### src/rtl/fft_butterfly_combine.sv
// -----------------------------------------------------------------------------
// fft_butterfly_combine
//
// Radix-2 decimation-in-time butterfly back end. It sits directly after the
// complex twiddle multiplier. It takes the product W*B and the matching A
// operand, rounds the product back to data precision, and then forms
//   X = A + W*B
//   Y = A - W*B
// with optional per-stage divide-by-2 scaling. Results stream to the next
// stage with a valid strobe and a last-butterfly marker.
//
// Pipeline (a sample with i_valid in cycle t appears on o_valid in cycle
// t+MULT_LAT+2):
//   stage 0 : MULT_LAT-deep delay line for A and valid. Its tail lines up
//             with the multiplier product.
//   stage 1 : registered product rounding, W_B = (prod + 8192) >>> 14.
//   stage 2 : registered butterfly, optional scaling, reduction to 16 bits.
//
// Handshake: streaming with no backpressure. A sample is transferred on every
// cycle where i_valid is high, and o_valid is high for exactly one cycle per
// accepted sample. Data outputs hold their last value when o_valid is low.
//
// Parameters:
//   MULT_LAT : multiplier latency in cycles (>= 1)
//   SCALE    : 1 = halve the outputs with rounding, 0 = no scaling
//   LOG2N    : log2 of the FFT size (>= 2); there are 2^(LOG2N-1)
//              butterflies per stage
//
// Ports:
//   clk, rst              clock; synchronous active-high reset
//   i_valid               sample strobe, in the multiplier input cycle
//   i_data_ar/ac          A operand, signed 16-bit
//   i_prod_r/c            twiddle product, signed 32-bit, MULT_LAT cycles later
//   o_valid, o_last       output strobe; marker for the final butterfly of a stage
//   o_data_xr/xc/yr/yc    X and Y outputs, signed 16-bit
//   o_ovf                 sticky saturation flag
//
// Optional feature macro: FFT_BFLY_SAT_EN
//   defined   : outputs saturate to 16 bits, and o_ovf latches any saturation
//               on an o_valid cycle until rst.
//   undefined : outputs wrap to their low 16 bits, and o_ovf is tied to 0.
// -----------------------------------------------------------------------------
module fft_butterfly_combine #(
    parameter int MULT_LAT = 1,
    parameter int SCALE    = 1,
    parameter int LOG2N    = 4
) (
    input  logic               clk,
    input  logic               rst,
    input  logic               i_valid,
    input  logic signed [15:0] i_data_ar,
    input  logic signed [15:0] i_data_ac,
    input  logic signed [31:0] i_prod_r,
    input  logic signed [31:0] i_prod_c,
    output logic               o_valid,
    output logic               o_last,
    output logic signed [15:0] o_data_xr,
    output logic signed [15:0] o_data_xc,
    output logic signed [15:0] o_data_yr,
    output logic signed [15:0] o_data_yc,
    output logic               o_ovf
);

    localparam int CW = LOG2N - 1;

    // ------------------------------------------------------------------
    // Stage 0: A / valid alignment delay line
    // ------------------------------------------------------------------
    logic               dl_v_q  [MULT_LAT];
    logic signed [15:0] dl_ar_q [MULT_LAT];
    logic signed [15:0] dl_ac_q [MULT_LAT];

    always_ff @(posedge clk) begin
        if (rst) begin
            for (int i = 0; i < MULT_LAT; i++) begin
                dl_v_q[i]  <= 1'b0;
                dl_ar_q[i] <= '0;
                dl_ac_q[i] <= '0;
            end
        end else begin
            dl_v_q[0]  <= i_valid;
            dl_ar_q[0] <= i_data_ar;
            dl_ac_q[0] <= i_data_ac;
            for (int i = 1; i < MULT_LAT; i++) begin
                dl_v_q[i]  <= dl_v_q[i-1];
                dl_ar_q[i] <= dl_ar_q[i-1];
                dl_ac_q[i] <= dl_ac_q[i-1];
            end
        end
    end

    logic               al_v;
    logic signed [15:0] al_ar;
    logic signed [15:0] al_ac;

    assign al_v  = dl_v_q[MULT_LAT-1];
    assign al_ar = dl_ar_q[MULT_LAT-1];
    assign al_ac = dl_ac_q[MULT_LAT-1];

    // ------------------------------------------------------------------
    // Stage 1: product rounding (round half up, arithmetic shift).
    // The sum is widened by one bit so that +8192 cannot wrap at the top of
    // the 32-bit range. A Q2.14 twiddle keeps the result within 17 bits.
    // ------------------------------------------------------------------
    logic signed [32:0] rnd_r;
    logic signed [32:0] rnd_c;
    logic signed [16:0] wb_r_d;
    logic signed [16:0] wb_c_d;

    always_comb begin
        rnd_r  = {i_prod_r[31], i_prod_r} + 33'sd8192;
        rnd_c  = {i_prod_c[31], i_prod_c} + 33'sd8192;
        wb_r_d = 17'(rnd_r >>> 14);
        wb_c_d = 17'(rnd_c >>> 14);
    end

    logic               s1_v_q;
    logic signed [15:0] s1_ar_q;
    logic signed [15:0] s1_ac_q;
    logic signed [16:0] s1_wbr_q;
    logic signed [16:0] s1_wbc_q;

    always_ff @(posedge clk) begin
        if (rst) begin
            s1_v_q   <= 1'b0;
            s1_ar_q  <= '0;
            s1_ac_q  <= '0;
            s1_wbr_q <= '0;
            s1_wbc_q <= '0;
        end else begin
            s1_v_q <= al_v;
            if (al_v) begin
                s1_ar_q  <= al_ar;
                s1_ac_q  <= al_ac;
                s1_wbr_q <= wb_r_d;
                s1_wbc_q <= wb_c_d;
            end
        end
    end

    // ------------------------------------------------------------------
    // Stage 2: butterfly, optional scaling, 16-bit reduction
    // ------------------------------------------------------------------
    function automatic logic signed [17:0] scale18(input logic signed [17:0] v);
        logic signed [18:0] t;
        if (SCALE != 0) begin
            // Round half up: (v + 1) >>> 1. The extra bit absorbs the +1.
            t = {v[17], v} + 19'sd1;
            return 18'(t >>> 1);
        end else begin
            return v;
        end
    endfunction

`ifdef FFT_BFLY_SAT_EN
    function automatic logic signed [15:0] reduce16(input logic signed [17:0] v);
        if (v > 18'sd32767) begin
            return 16'sh7fff;
        end else if (v < -18'sd32768) begin
            return 16'sh8000;
        end else begin
            return v[15:0];
        end
    endfunction

    function automatic logic is_sat(input logic signed [17:0] v);
        return (v > 18'sd32767) || (v < -18'sd32768);
    endfunction
`else
    function automatic logic signed [15:0] reduce16(input logic signed [17:0] v);
        return 16'(v);
    endfunction
`endif

    logic signed [17:0] pre_xr;
    logic signed [17:0] pre_xc;
    logic signed [17:0] pre_yr;
    logic signed [17:0] pre_yc;

    always_comb begin
        pre_xr = scale18({{2{s1_ar_q[15]}}, s1_ar_q} + {s1_wbr_q[16], s1_wbr_q});
        pre_xc = scale18({{2{s1_ac_q[15]}}, s1_ac_q} + {s1_wbc_q[16], s1_wbc_q});
        pre_yr = scale18({{2{s1_ar_q[15]}}, s1_ar_q} - {s1_wbr_q[16], s1_wbr_q});
        pre_yc = scale18({{2{s1_ac_q[15]}}, s1_ac_q} - {s1_wbc_q[16], s1_wbc_q});
    end

    logic               o_valid_q;
    logic               o_last_q;
    logic signed [15:0] xr_q;
    logic signed [15:0] xc_q;
    logic signed [15:0] yr_q;
    logic signed [15:0] yc_q;
    logic [CW-1:0]      cnt_q;

    // The butterfly counter advances in the same cycle that o_valid is
    // loaded. o_last is therefore registered against the pre-increment count.
    // The counter is exactly CW bits wide, so it wraps on its own after the
    // last butterfly.
    always_ff @(posedge clk) begin
        if (rst) begin
            o_valid_q <= 1'b0;
            o_last_q  <= 1'b0;
            xr_q      <= '0;
            xc_q      <= '0;
            yr_q      <= '0;
            yc_q      <= '0;
            cnt_q     <= '0;
        end else begin
            o_valid_q <= s1_v_q;
            o_last_q  <= s1_v_q && (cnt_q == {CW{1'b1}});
            if (s1_v_q) begin
                xr_q  <= reduce16(pre_xr);
                xc_q  <= reduce16(pre_xc);
                yr_q  <= reduce16(pre_yr);
                yc_q  <= reduce16(pre_yc);
                cnt_q <= cnt_q + 1'b1;
            end
        end
    end

`ifdef FFT_BFLY_SAT_EN
    logic ovf_q;
    logic any_sat;

    assign any_sat = is_sat(pre_xr) | is_sat(pre_xc) | is_sat(pre_yr) | is_sat(pre_yc);

    always_ff @(posedge clk) begin
        if (rst) begin
            ovf_q <= 1'b0;
        end else if (s1_v_q && any_sat) begin
            ovf_q <= 1'b1;
        end
    end

    assign o_ovf = ovf_q;
`else
    assign o_ovf = 1'b0;
`endif

    assign o_valid   = o_valid_q;
    assign o_last    = o_last_q;
    assign o_data_xr = xr_q;
    assign o_data_xc = xc_q;
    assign o_data_yr = yr_q;
    assign o_data_yc = yc_q;

endmodule
### config.mk
export PLATFORM = asap7
export DESIGN_NAME = fft_butterfly_combine
export DESIGN_NICKNAME = d
export VERILOG_FILES = /design/src/rtl/fft_butterfly_combine.sv
export SDC_FILE = /design/constraint.sdc
export NUM_CORES = 1
export LEC_CHECK = 0
export BUFFER_PORTS_ARGS = -buffer_cell BUFx2_ASAP7_75t_R
export CAP_MARGIN = 20
export CORE_MARGIN = 1.5
export CORE_UTILIZATION = 40
export CORNER = BC
export DETAILED_ROUTE_END_ITERATION = 8
export PLACE_DENSITY_LB_ADDON = 0.3
export SLEW_MARGIN = 0
export SYNTH_ARGS = -nofsm -noshare
export SYNTH_HDL_FRONTEND = slang
export SYNTH_SLANG_ARGS = --single-unit
export TNS_END_PERCENT = 100
### constraint.sdc
# times in ps, capacitances in fF
create_clock -name clk -period 340 [get_ports clk]
set_clock_uncertainty 5 [all_clocks]
set_input_delay 51 -clock clk [delete_from_list [all_inputs] [get_ports clk]]
set_output_delay 51 -clock clk [all_outputs]
set_load 0.5 [all_outputs]
======== Word-level counts from Yosys, hierarchy flattened ========
Memory sizes are Yosys's and may differ from the RTL's. A register that Yosys moved wholly into a read port is not among the register bits.
Cells that the tools add are included.
word-level totals
  bits in registers ....................... 104
  bits in writable memories ............... 33
  input port bits ......................... 99
  output and inout port bits .............. 67
  word-level logic and storage cells ...... 38
  memories ................................ 3
cells by class
  add/subtract/negate cells ............... 11
  equal/unequal tests ..................... 1
  multiplexer cells ....................... 9
  reduce and logical (&&, ||, !) cells .... 4
memory list
  name     depth  bits a word  rd ports  clocked after Yosys merged registers in  write ports  line  source
  dl_ac_q  1      16           1         1                                        1            71    logic signed [15:0] dl_ac_q [MULT_LAT];
  dl_ar_q  1      16           1         1                                        1            70    logic signed [15:0] dl_ar_q [MULT_LAT];
  dl_v_q   1      1            1         0                                        1            69    logic dl_v_q [MULT_LAT];
operators with widths
  cell                                                               number
  17-bit by 2-bit adder with 17-bit output (second input constant)   4
  31-bit by 15-bit adder with 31-bit output (second input constant)  2
  16-bit by 17-bit adder with 17-bit output                          2
  16-bit by 17-bit subtractor with 17-bit output                     2
  16-bit 2-to-1 mux                                                  2
  16-bit OR reduction                                                2
  1-bit 2-to-1 mux                                                   7
  3-bit by 1-bit adder with 3-bit output (second input constant)     1
  3-bit equality test (second input constant)                        1
  1-bit logical AND                                                  1
  1-bit OR reduction                                                 1

======== Logic depth before layout (Yosys ltp) ========
Gate-level depths: netlist of the first run.
  depth in word-level cells ............... 3
  depth in mapped cells ................... 11
  gate-level depth less buffers ........... 10

======== Least setup slack after synthesis of the first run ========
Ideal clock, no wire load.
  path kind ............................... register to register
  from .................................... register s1_wbr_q[9]
  to ...................................... register yr_q[15], in the netlist o_data_yr[15]
  setup time .............................. 9.2 ps
  arrival ................................. 282.4 ps
  data required time ...................... 325.8 ps
  slack ................................... 43.4 ps
  cell stages (with the launch flop) ...... 10
  path buffers ............................ 0
  clock period less this slack ............ 296.6 ps
  path through ............................ DFFHQNx1 -> INVx1 -> OR2x2 -> FAx1 -> NAND2x1 -> OR4x1 -> OA33x2 -> AO32x1 -> OR2x2 -> AO32x1
between the ends
  longest elaborated chain between the ends .. 2
RTL lines
  what                                            line  source
  start, declared                                 120   logic signed [16:0] s1_wbr_q;
  start signal, assigned                          135   s1_wbr_q <= wb_r_d;
  16-bit by 17-bit subtractor with 17-bit output  183   pre_yr = scale18({{2{s1_ar_q[15]}}, s1_ar_q} - {s1_wbr_q[16], s1_wbr_q});
  17-bit by 2-bit adder with 17-bit output        148   t = {v[17], v} + 19'sd1;
  end signal, assigned                            214   yr_q <= reduce16(pre_yr);
  end, declared                                   191   logic signed [15:0] yr_q;
Every way passes these cells.
A chain may end at the register's enable or synchronous reset.

======== Worst setup path in the final report of the first run ========
  from .................................... register s1_wbr_q[10]
  to ...................................... register yr_q[15], in the netlist o_data_yr[15]
The elaborated chain is that of the path after synthesis.

==> metrics.cfg, run 1 <==
[floorplan]
die_area_um2 = 533
num_rows = 73
coreArea_um2 = 395
die_h_um = 23.1
ios = 166
initial_utilization = 0.409
die_x_um = 23.1

[timing]
setup_viol = 0
slew_headroom = 0.144
rsz0062_at_grt = false
hold_viol = 0
tightest_slew_ps = 274
max_freq_mhz = 3310
drv_slew = 0
hold_slack_ps = 5.33
period_share = 0.889
setup-tns-final_ps = 0
min_period_ps = 302

[logic_synthesis]
ys_seq_area_frac = 0.305
synth_area_um2 = 161
ys_warn_count = 1
synth.top_cell.area_share = 0.305
synth_fp_nets = 1405
synthTopCellsByArea = DFFHQNx1, OA211x2, NAND2x1, XNOR2x2, XOR2x2
ys_ff_latch = 169
synth_async_sr_flop_share = 0
avgSynthCellArea_um2 = 0.125
synth_ff_type = DFFHQNx1
ys_types = 40
synth_cells = 1289
synth_area_leader_cell = DFFHQNx1

[placement]
place.gp.congestion = 0.562
io_buffers = 136
place_hpwl_um = 2560
place_area_um2 = 172

[min_path]
min_path_cells = 3
min_to = dl_ac_q[0][3]$_SDFF_PP0_
hp-start = i_data_ac[3]
min_path_type = in2reg

[finish]
layout_commonest_cell = BUFx2
drive_gt1_frac = 0.503
fin_area_um2 = 182
layout_common_cells = BUFx2, DFFHQNx1, INVx1, NAND2x1, OA211x2
fillers = 2047
area_growth_syn_to_layout_pct = 12.8
nets = 1563
final_util = 0.461
antenna_cells = 0

[critical_path]
r2r_setup_slack_ps = 38
path_class = reg2reg
cp_slowest_cell = DFFHQNx1
r2r-start = s1_wbr_q[10]$_SDFFE_PP0P_
r2r_cells = 10
arrival_ps = 361
worstPathMaxFanout = 5
crit_family = compound AO/OA/AOI/OAI gates
cp_cell_sequence = INVx1, NOR2x1, FAx1, INVx1, NAND2x1, OR4x1, OA33x2, AO32x1, OR2x2, AO32x1
cp_num_buf_inv = 2
worst_r2r_endpoint = o_data_yr[15]$_SDFFE_PP0P_
cpPeakStageDelay_ps = 52
cp.required_ps = 399
start_kind = flop
critPathCaptureType = flop

[global_routing]
grt_pass1_vias = 10300
grt_max_degree = 90
grt_usage = 0.0744
grt_remaining_overflow = 0
grt_pass1_wl_um = 5160

[cts]
cts_tree = done
cts-resized-gates = 0
cts_root_buffer = BUFx4
cts_buffers = 17
clk_pin_slew_ps = 14
htreeDepth = 4
cts.sinks = 169
insertion_delay_ps = 67
clockBufferDepth = 2

[routing]
vias_per_cell = 6.99
num_vias = 11200
drtIter0Drc = 225
wl_per_cell_um = 2.04
firstDrtPassIters = 4
postRouteAntennaNets = 0
wl_um = 3280
drc = 0

[power_and_ir_drop]
p_leak_nw = 126
powerDensity_nw_per_um2 = 12400
report.power.total_mw = 2.26
peakVddDrop_mv = 5.07

[outcome]
status = complete, no violations

[flow_run]
drv_cap = 0

worst max path at each step:
stage,from,end,cells past startpoint
global placement,s1_wbr_q[10]$_SDFFE_PP0P_,o_data_yr[15]$_SDFFE_PP0P_,10
CTS,s1_wbr_q[10]$_SDFFE_PP0P_,o_data_yr[15]$_SDFFE_PP0P_,10
global route,s1_wbr_q[10]$_SDFFE_PP0P_,o_data_yr[15]$_SDFFE_PP0P_,10
detailed placement,s1_wbr_q[5]$_SDFFE_PP0P_,o_data_yr[15]$_SDFFE_PP0P_,9
finish,s1_wbr_q[10]$_SDFFE_PP0P_,o_data_yr[15]$_SDFFE_PP0P_,10
floorplan,s1_wbr_q[9]$_SDFFE_PP0P_,o_data_yr[15]$_SDFFE_PP0P_,9
metal layers:
| metal | GRT usage | routed length (um) | share of wire | up-vias |
|---|---|---|---|---|
| M1 | - | - | - | 4554 |
| M2 | 0.185 | 1450 | 0.44 | 6145 |
| M3 | 0.134 | 1470 | 0.45 | 432 |
| M4 | 0.0234 | 247 | 0.075 | 97 |
| M5 | 0.0228 | 110 | 0.034 | 0 |
| M6 | 0 | 0 | 0 | 0 |
| M7 | 0 | 0 | 0 | - |
metrics by stage:
| step | instances | setup WS [ps] |
|---|---|---|
| global route | 1606 | 27.5 |
| finish | 1606 | 37.8 |
| detailed placement | 1514 | 33.3 |
| floorplan | 1289 | 43.4 |
| global placement | 1514 | 37.6 |
| CTS | 1589 | 36.9 |
synthesized netlist by cell type (all sizes together), types with 37 or more instances:
master,n
INV,166
AO21,46
OR2,57
DFFHQN,169
XNOR2,74
OA21,42
AND2,78
OA211,119
MAJ,37
BUF,81
NAND2,153
XOR2,56
where the power goes:
group	leakage (nW)	total, mW	internal (mW)	switching, mW
Clock	5.43	0.748	0.445	0.304
Sequential	27.5	0.864	0.802	0.0615
Combinational	92.6	0.647	0.362	0.285
Total	126	2.26	1.61	0.650
area by class of cell:
type,instances,area [um2],area share
multi-input combinational,872,99.0,0.543
sequential,169,49.3,0.271
timing repair buffer,220,16.5,0.0906
inverter,166,7.28,0.0399
clock buffer,25,5.25,0.0288
tap,146,4.26,0.0234
clock inverter,7,0.569,0.00312
tie,1,0.0437,0.000240
sequential cells by signal, indices dropped and copies added (netlist names):
name,count
o_valid,1
dl_ac_q,16
o_data_yc,16
cnt_q,3
s1_v_q,1
o_data_xc,16
s1_ar_q,16
s1_wbr_q,17
s1_wbc_q,17
o_data_xr,16
o_last,1
dl_ar_q,16
s1_ac_q,16
dl_v_q,1
o_data_yr,16
logic make-up (layout without fill, tap and decap cells):
logic type / count (synthesis) / in the layout / synth area share
AOI/OAI and AO/OA: 288 / 288 / 0.207
DFF: 169 / 169 / 0.305
adders and majority gates: 54 / 54 / 0.0516
buffers and inverters: 247 / 418 / 0.0816
xor gates and xnor gates: 130 / 130 / 0.129
and+or+nand+nor: 400 / 400 / 0.225
other: 1 / 1 / 0.000271
worst min-delay path, delay by kind of cell:
family / cells / cell delay (ps)
buf+inv: 2 / 22
simple gates: 1 / 13
repair_timing:
item	4_1_cts	5_1_grt
endpoints found under the hold margin	33	17
setup buffers	0	0
hold buffers	43	17
No activity file was read; power rests on OpenSTA's default activity.
==> run 2, diff against run 1 <==
Settings changed: PLACE_DENSITY set to 0.57, PLACE_DENSITY_LB_ADDON 0.3 to unset.
==> metrics.cfg, run 2 (synthesized netlist as in run 1, its figures left out) <==
[cts]
cts_tree = done  ; unchanged
postCtsSetupBuffers = 0  ; unchanged
htreeDepth = 4  ; unchanged
clockBufferDepth = 2  ; unchanged
clk_pin_slew_ps = 13  ; was 14 ps
cts_root_buffer = BUFx4  ; unchanged
cts_buffers = 17  ; unchanged
cts.sinks = 169  ; unchanged
insertion_delay_ps = 65  ; was 67 ps

[global_routing]
grt_pass1_vias = 10200  ; was 10.3k
grt_max_degree = 56  ; was 90
grt_usage = 0.0752  ; was 0.0744
grt_remaining_overflow = 0  ; unchanged
grt_pass1_wl_um = 5210  ; was 5160 um

[finish]
final_util = 0.460  ; was 0.461
layout_common_cells = BUFx2, DFFHQNx1, INVx1, NAND2x1, OA211x2  ; unchanged
antenna_cells = 0  ; unchanged
nets = 1559  ; was 1563
reg.largest.list = s1_wbc_q x17, s1_wbr_q x17  ; unchanged
stdcell_count = 1601  ; was 1606
area_growth_syn_to_layout_pct = 12.5  ; was 12.8%
drive_gt1_frac = 0.501  ; was 0.503
fillers = 2053  ; was 2047
layout_commonest_cell = BUFx2  ; unchanged

[power_and_ir_drop]
p_sw_mw = 0.648  ; was 0.650 mW
powerDensity_nw_per_um2 = 12200  ; was 12400 nW/um2
peakVddDrop_mv = 3.81  ; was 5.07 mV
p_int_mw = 1.57  ; was 1.61 mW
p_leak_nw = 125  ; was 126 nW
seqPwrFrac = 0.389  ; was 0.382
netSwitchingFraction = 0.292  ; was 0.288
p_comb_frac = 0.291  ; was 0.286
p_clk_frac = 0.320  ; was 0.331

[outcome]
status = complete, no violations  ; unchanged

[critical_path]
r2r_setup_slack_ps = 34  ; was 38 ps
arrival_ps = 362  ; was 361 ps
path_class = reg2reg  ; unchanged
cp_cell_sequence = INVx1, NOR2x1, FAx1, INVx1, NAND2x1, OR4x1, OA33x2, AO32x1, OR2x2, AO32x1  ; unchanged
cpPeakStageDelay_ps = 51  ; was 52 ps
critPathCaptureType = flop  ; unchanged
worstPathMaxFanout = 5  ; unchanged
start_kind = flop  ; unchanged
cp_num_buf_inv = 2  ; unchanged
crit_family = compound AO/OA/AOI/OAI gates  ; unchanged
cp_slowest_cell = DFFHQNx1  ; unchanged
cp.required_ps = 397  ; was 399 ps

[floorplan]
die_x_um = 23.1  ; unchanged
initial_utilization = 0.409  ; unchanged
die_area_um2 = 533  ; unchanged
die_h_um = 23.1  ; unchanged
num_rows = 73  ; unchanged
coreArea_um2 = 395  ; unchanged
ios = 166  ; unchanged

[min_path]
min_path_type = in2reg  ; unchanged

[timing]
setup_viol = 0  ; unchanged
drv_slew = 0  ; unchanged
period_share = 0.899  ; was 0.889
max_freq_mhz = 3270  ; was 3310 MHz
hold_viol = 0  ; unchanged
tightest_slew_ps = 137  ; was 274 ps
slew_headroom = 0.573  ; was 0.144
min_period_ps = 306  ; was 302 ps
setup-tns-final_ps = 0  ; unchanged
hold_slack_ps = 5.38  ; was 5.33 ps
rsz0062_at_grt = false  ; unchanged

[routing]
wl_m2_um = 1540  ; was 1450 um
num_vias = 11200  ; about the same
wl_per_cell_um = 2.08  ; was 2.04 um
drc = 0  ; unchanged
firstDrtPassIters = 4  ; unchanged
postRouteAntennaNets = 0  ; unchanged
vias_per_cell = 7.00  ; was 6.99
wl_m3_um = 1450  ; was 1470 um
drtIter0Drc = 207  ; was 225
wl_m4_um = 229  ; was 247 um
wl_um = 3330  ; was 3280 um

[flow_run]
drv_cap = 0  ; unchanged

[placement]
dp_cells = 1515  ; was 1514
io_buffers = 136  ; unchanged
place.gp.congestion = 0.570  ; was 0.562
place_hpwl_um = 2570  ; was 2560 um

[run 2: cell types whose count changed in the layout (fill, tap and decap cells not counted)]
cell,delta
BUFx2,-7
BUFx6f,+3
BUFx12,+2
BUFx24,-2
BUFx3,-2
INVx6,+2
BUFx4f,+1
INVx3,-1
INVx5,-1
[run 2: layout make-up]
type	instances	area [um2]	share of cell area
clock buffer	24	4.81	0.0265
sequential	169	49.3	0.271
tap	146	4.26	0.0234
clock inverter	7	0.627	0.00345
timing repair buffer	216	16.4	0.0903
multi-input combinational	872	99.0	0.545
tie	1	0.0437	0.000241
inverter	166	7.28	0.0400
[run 2: per-layer routing]
| layer | share of wire | vias up | GRT usage |
|---|---|---|---|
| M4 | 0.069 | 86 | 0.0234 |
| M5 | 0.032 | 0 | 0.0230 |
| M1 | - | 4546 | - |
| M2 | 0.46 | 6143 | 0.191 |
| M3 | 0.44 | 434 | 0.132 |
| M7 | 0 | - | 0 |
| M6 | 0 | 0 | 0 |
[run 2: power groups by stage]
stage	clock network, mW	logic [mW]	registers [mW]
after floorplan	0	0.567	0.856
after global placement	0	0.632	0.886
after detailed placement	0	0.634	0.886
after CTS	0.723	0.646	0.863
after global routing	0.746	0.677	0.866
final	0.709	0.645	0.862
[run 2: timing repair]
action	in CTS	in global routing
hold endpoints to repair	33	12
setup endpoints to repair	0	0
hold buffers	43	12
gates resized for setup	0	0
[run 2: final timing paths]
| path | start | depth (start not counted) | to |
|---|---|---|---|
| max | s1_wbr_q[10]$_SDFFE_PP0P_ | 10 | o_data_yr[15]$_SDFFE_PP0P_ |
| min | i_data_ac[9] | 3 | dl_ac_q[0][9]$_SDFF_PP0_ |
| max reg2reg | s1_wbr_q[10]$_SDFFE_PP0P_ | 10 | o_data_yr[15]$_SDFFE_PP0P_ |
| min reg2reg | cnt_q[2]$_SDFFE_PP0P_ | 2 | o_last$_SDFF_PP0_ |
[run 2: per-stage QoR]
stage	power, mW	worst slack, ps	instance area [um2]
after floorplan	1.42	43.4	161
after global placement	1.52	37.8	172
after detailed placement	1.52	34.6	172
after CTS	2.23	35.3	181
after global routing	2.29	22.9	182
final	2.22	34.4	182
[run 2: worst min-delay path, stage by stage]
cell    delay [ps]
BUFx2           11
BUFx2           12
AND2x2          13
==> run 3, diff against run 2 <==
--- a/config.mk
+++ b/config.mk
@@ -13,4 +13,5 @@
 export DETAILED_ROUTE_END_ITERATION = 8
 export PLACE_DENSITY = 0.57
+export REMOVE_ABC_BUFFERS = 1
 export SLEW_MARGIN = 0
 export SYNTH_ARGS = -nofsm -noshare
==> constraint.sdc (replaced) <==
# times in ps, capacitances in fF
create_clock -name clk -period 340 [get_ports clk]
set_clock_uncertainty 5 [all_clocks]
set_input_delay 34 -clock clk [delete_from_list [all_inputs] [get_ports clk]]
set_output_delay 34 -clock clk [all_outputs]
set_load 0.5 [all_outputs]
==> metrics.cfg, run 3 (synthesized netlist as in run 1, its figures left out) <==
[outcome]
status = complete, no violations  ; unchanged

[placement]
place_hpwl_um = 2440  ; was 2570 um
place.gp.congestion = 0.569  ; was 0.570
io_buffers = 136  ; unchanged
post-place-ws_ps = 33.5  ; was 34.6 ps
place_area_um2 = 172  ; about the same

[critical_path]
arrival_ps = 364  ; was 362 ps
start_kind = flop  ; unchanged
critPathCaptureType = flop  ; unchanged
r2r_cells = 10  ; unchanged
worstPathMaxFanout = 5  ; unchanged
r2r_setup_slack_ps = 33  ; was 34 ps
cp.required_ps = 398  ; was 397 ps
r2r-start = s1_wbr_q[10]$_SDFFE_PP0P_  ; unchanged
path_class = reg2reg  ; unchanged
worst_r2r_endpoint = o_data_yr[15]$_SDFFE_PP0P_  ; unchanged

[min_path]
min_path_type = in2reg  ; unchanged
min_path_cells = 3  ; unchanged
min_to = s1_wbr_q[8]$_SDFFE_PP0P_  ; was dl_ac_q[0][9]$_SDFF_PP0_
hp-start = i_prod_r[22]  ; was i_data_ac[9]

[cts]
cts_tree = done  ; unchanged
clockBufferDepth = 2  ; unchanged
cts_hold_buf = 125  ; was 43
cts-resized-gates = 0  ; unchanged
cts_root_buffer = BUFx4  ; unchanged
htreeDepth = 4  ; unchanged
clk_pin_slew_ps = 14  ; was 13 ps
cts_buffers = 17  ; unchanged
postCtsSetupBuffers = 0  ; unchanged
cts.sinks = 169  ; unchanged
insertion_delay_ps = 66  ; was 65 ps

[finish]
fin_area_um2 = 187  ; was 182 um2
reg.largest.list = s1_wbc_q x17, s1_wbr_q x17  ; unchanged
layout_common_cells = BUFx2, DFFHQNx1, INVx1, NAND2x1, OA211x2  ; unchanged
nets = 1626  ; was 1559
fillers = 2201  ; was 2053
area_growth_syn_to_layout_pct = 15.6  ; was 12.5%
layout_commonest_cell = BUFx2  ; unchanged
antenna_cells = 0  ; unchanged
drive_gt1_frac = 0.523  ; was 0.501

[timing]
max_freq_mhz = 3260  ; was 3270 MHz
tightest_slew_ps = 138  ; was 137 ps
setup_slack_ps = 33.4  ; was 34.4 ps
slew_headroom = 0.568  ; was 0.573
hold_viol = 0  ; unchanged
setup_viol = 0  ; unchanged
setup-tns-final_ps = 0  ; unchanged
min_period_ps = 307  ; was 306 ps
drv_slew = 0  ; unchanged
rsz0062_at_grt = false  ; unchanged
period_share = 0.902  ; was 0.899

[routing]
postRouteAntennaNets = 0  ; unchanged
vias_per_cell = 6.86  ; was 7.00
wl_per_cell_um = 1.96  ; was 2.08 um
num_vias = 11400  ; was 11.2k
wl_um = 3270  ; was 3330 um
drtIter0Drc = 244  ; was 207
firstDrtPassIters = 4  ; unchanged
drc = 0  ; unchanged

[floorplan]
initial_utilization = 0.409  ; unchanged
die_area_um2 = 533  ; unchanged
die_h_um = 23.1  ; unchanged
coreArea_um2 = 395  ; unchanged
num_rows = 73  ; unchanged
ios = 166  ; unchanged
die_x_um = 23.1  ; unchanged

[power_and_ir_drop]
peakVddDrop_mv = 3.83  ; was 3.81 mV
powerDensity_nw_per_um2 = 11800  ; was 12200 nW/um2
p_leak_nw = 128  ; was 125 nW
report.power.total_mw = 2.20  ; was 2.22 mW

[flow_run]
drv_cap = 0  ; unchanged

[global_routing]
grt_pass1_wl_um = 5270  ; was 5210 um
grt_remaining_overflow = 0  ; unchanged
grt_pass1_vias = 10800  ; was 10.2k
grt_usage = 0.0752  ; about the same
grt_max_degree = 74  ; was 56

## run 3: cell types whose count changed in the layout (fill, tap and decap cells not counted), sizes merged
| cell | change |
|---|---|
| INV | +1 |
| CKINVDC | +2 |
| BUF | +65 |
## run 3: where the power goes
part | leakage [nW] | internal, mW | switching (mW)
clock network | 4.66 | 0.357 | 0.321
logic | 95.4 | 0.373 | 0.287
registers | 27.5 | 0.802 | 0.0612
## run 3: through the flow
stage          utilization  cells  hold WS (ps)
2_1_floorplan            -   1208          23.7
3_3_place_gp         0.435   1512          38.0
3_5_place_dp         0.435   1512          39.0
4_1_cts              0.473   1669        0.0485
5_1_grt              0.473   1669         0.189
6_report             0.473   1669          3.95
## run 3: worst max-delay path by stage
stage	startpoint	endpoint	slack, ps	cells after the start
4_1_cts	s1_wbr_q[10]$_SDFFE_PP0P_	o_data_yr[15]$_SDFFE_PP0P_	36	10
3_3_place_gp	s1_wbr_q[10]$_SDFFE_PP0P_	o_data_yr[15]$_SDFFE_PP0P_	38	10
2_1_floorplan	s1_v_q$_SDFF_PP0_	o_data_yr[2]$_SDFFE_PP0P_	-191	4
5_1_grt	s1_ac_q[3]$_SDFFE_PP0P_	o_data_yc[12]$_SDFFE_PP0P_	25	9
6_report	s1_wbr_q[10]$_SDFFE_PP0P_	o_data_yr[15]$_SDFFE_PP0P_	33	10
3_5_place_dp	s1_wbr_q[10]$_SDFFE_PP0P_	o_data_yr[15]$_SDFFE_PP0P_	34	10
## run 3: final cells by class
cell class / count / area (um2) / area share
Tie cell: 1 / 0.0437 / 0.000234
Clock buffer: 22 / 4.14 / 0.0222
Clock inverter: 10 / 1.40 / 0.00750
Multi-Input combinational cell: 872 / 99.0 / 0.530
Inverter: 166 / 7.28 / 0.0390
Tap cell: 146 / 4.26 / 0.0228
Sequential cell: 169 / 49.3 / 0.264
Timing Repair Buffer: 283 / 21.2 / 0.114
## run 3: per-layer routing
metal / track usage / wire length, um / vias to the layer above
M1: - / - / 4678
M2: 0.183 / 1480 / 6283
M3: 0.140 / 1470 / 394
M4: 0.0255 / 220 / 91
M5: 0.0197 / 99 / 0
M6: 0 / 0 / 0
M7: 0 / 0 / -
## run 3: worst max-delay path, stage by stage, from the launching register on
cell	delay, ps
DFFHQNx1	52
INVx1	20
NOR2x1	14
FAx1	47
INVx1	23
NAND2x1	16
OR4x1	28
OA33x2	31
AO32x1	25
OR2x2	17
AO32x1	22
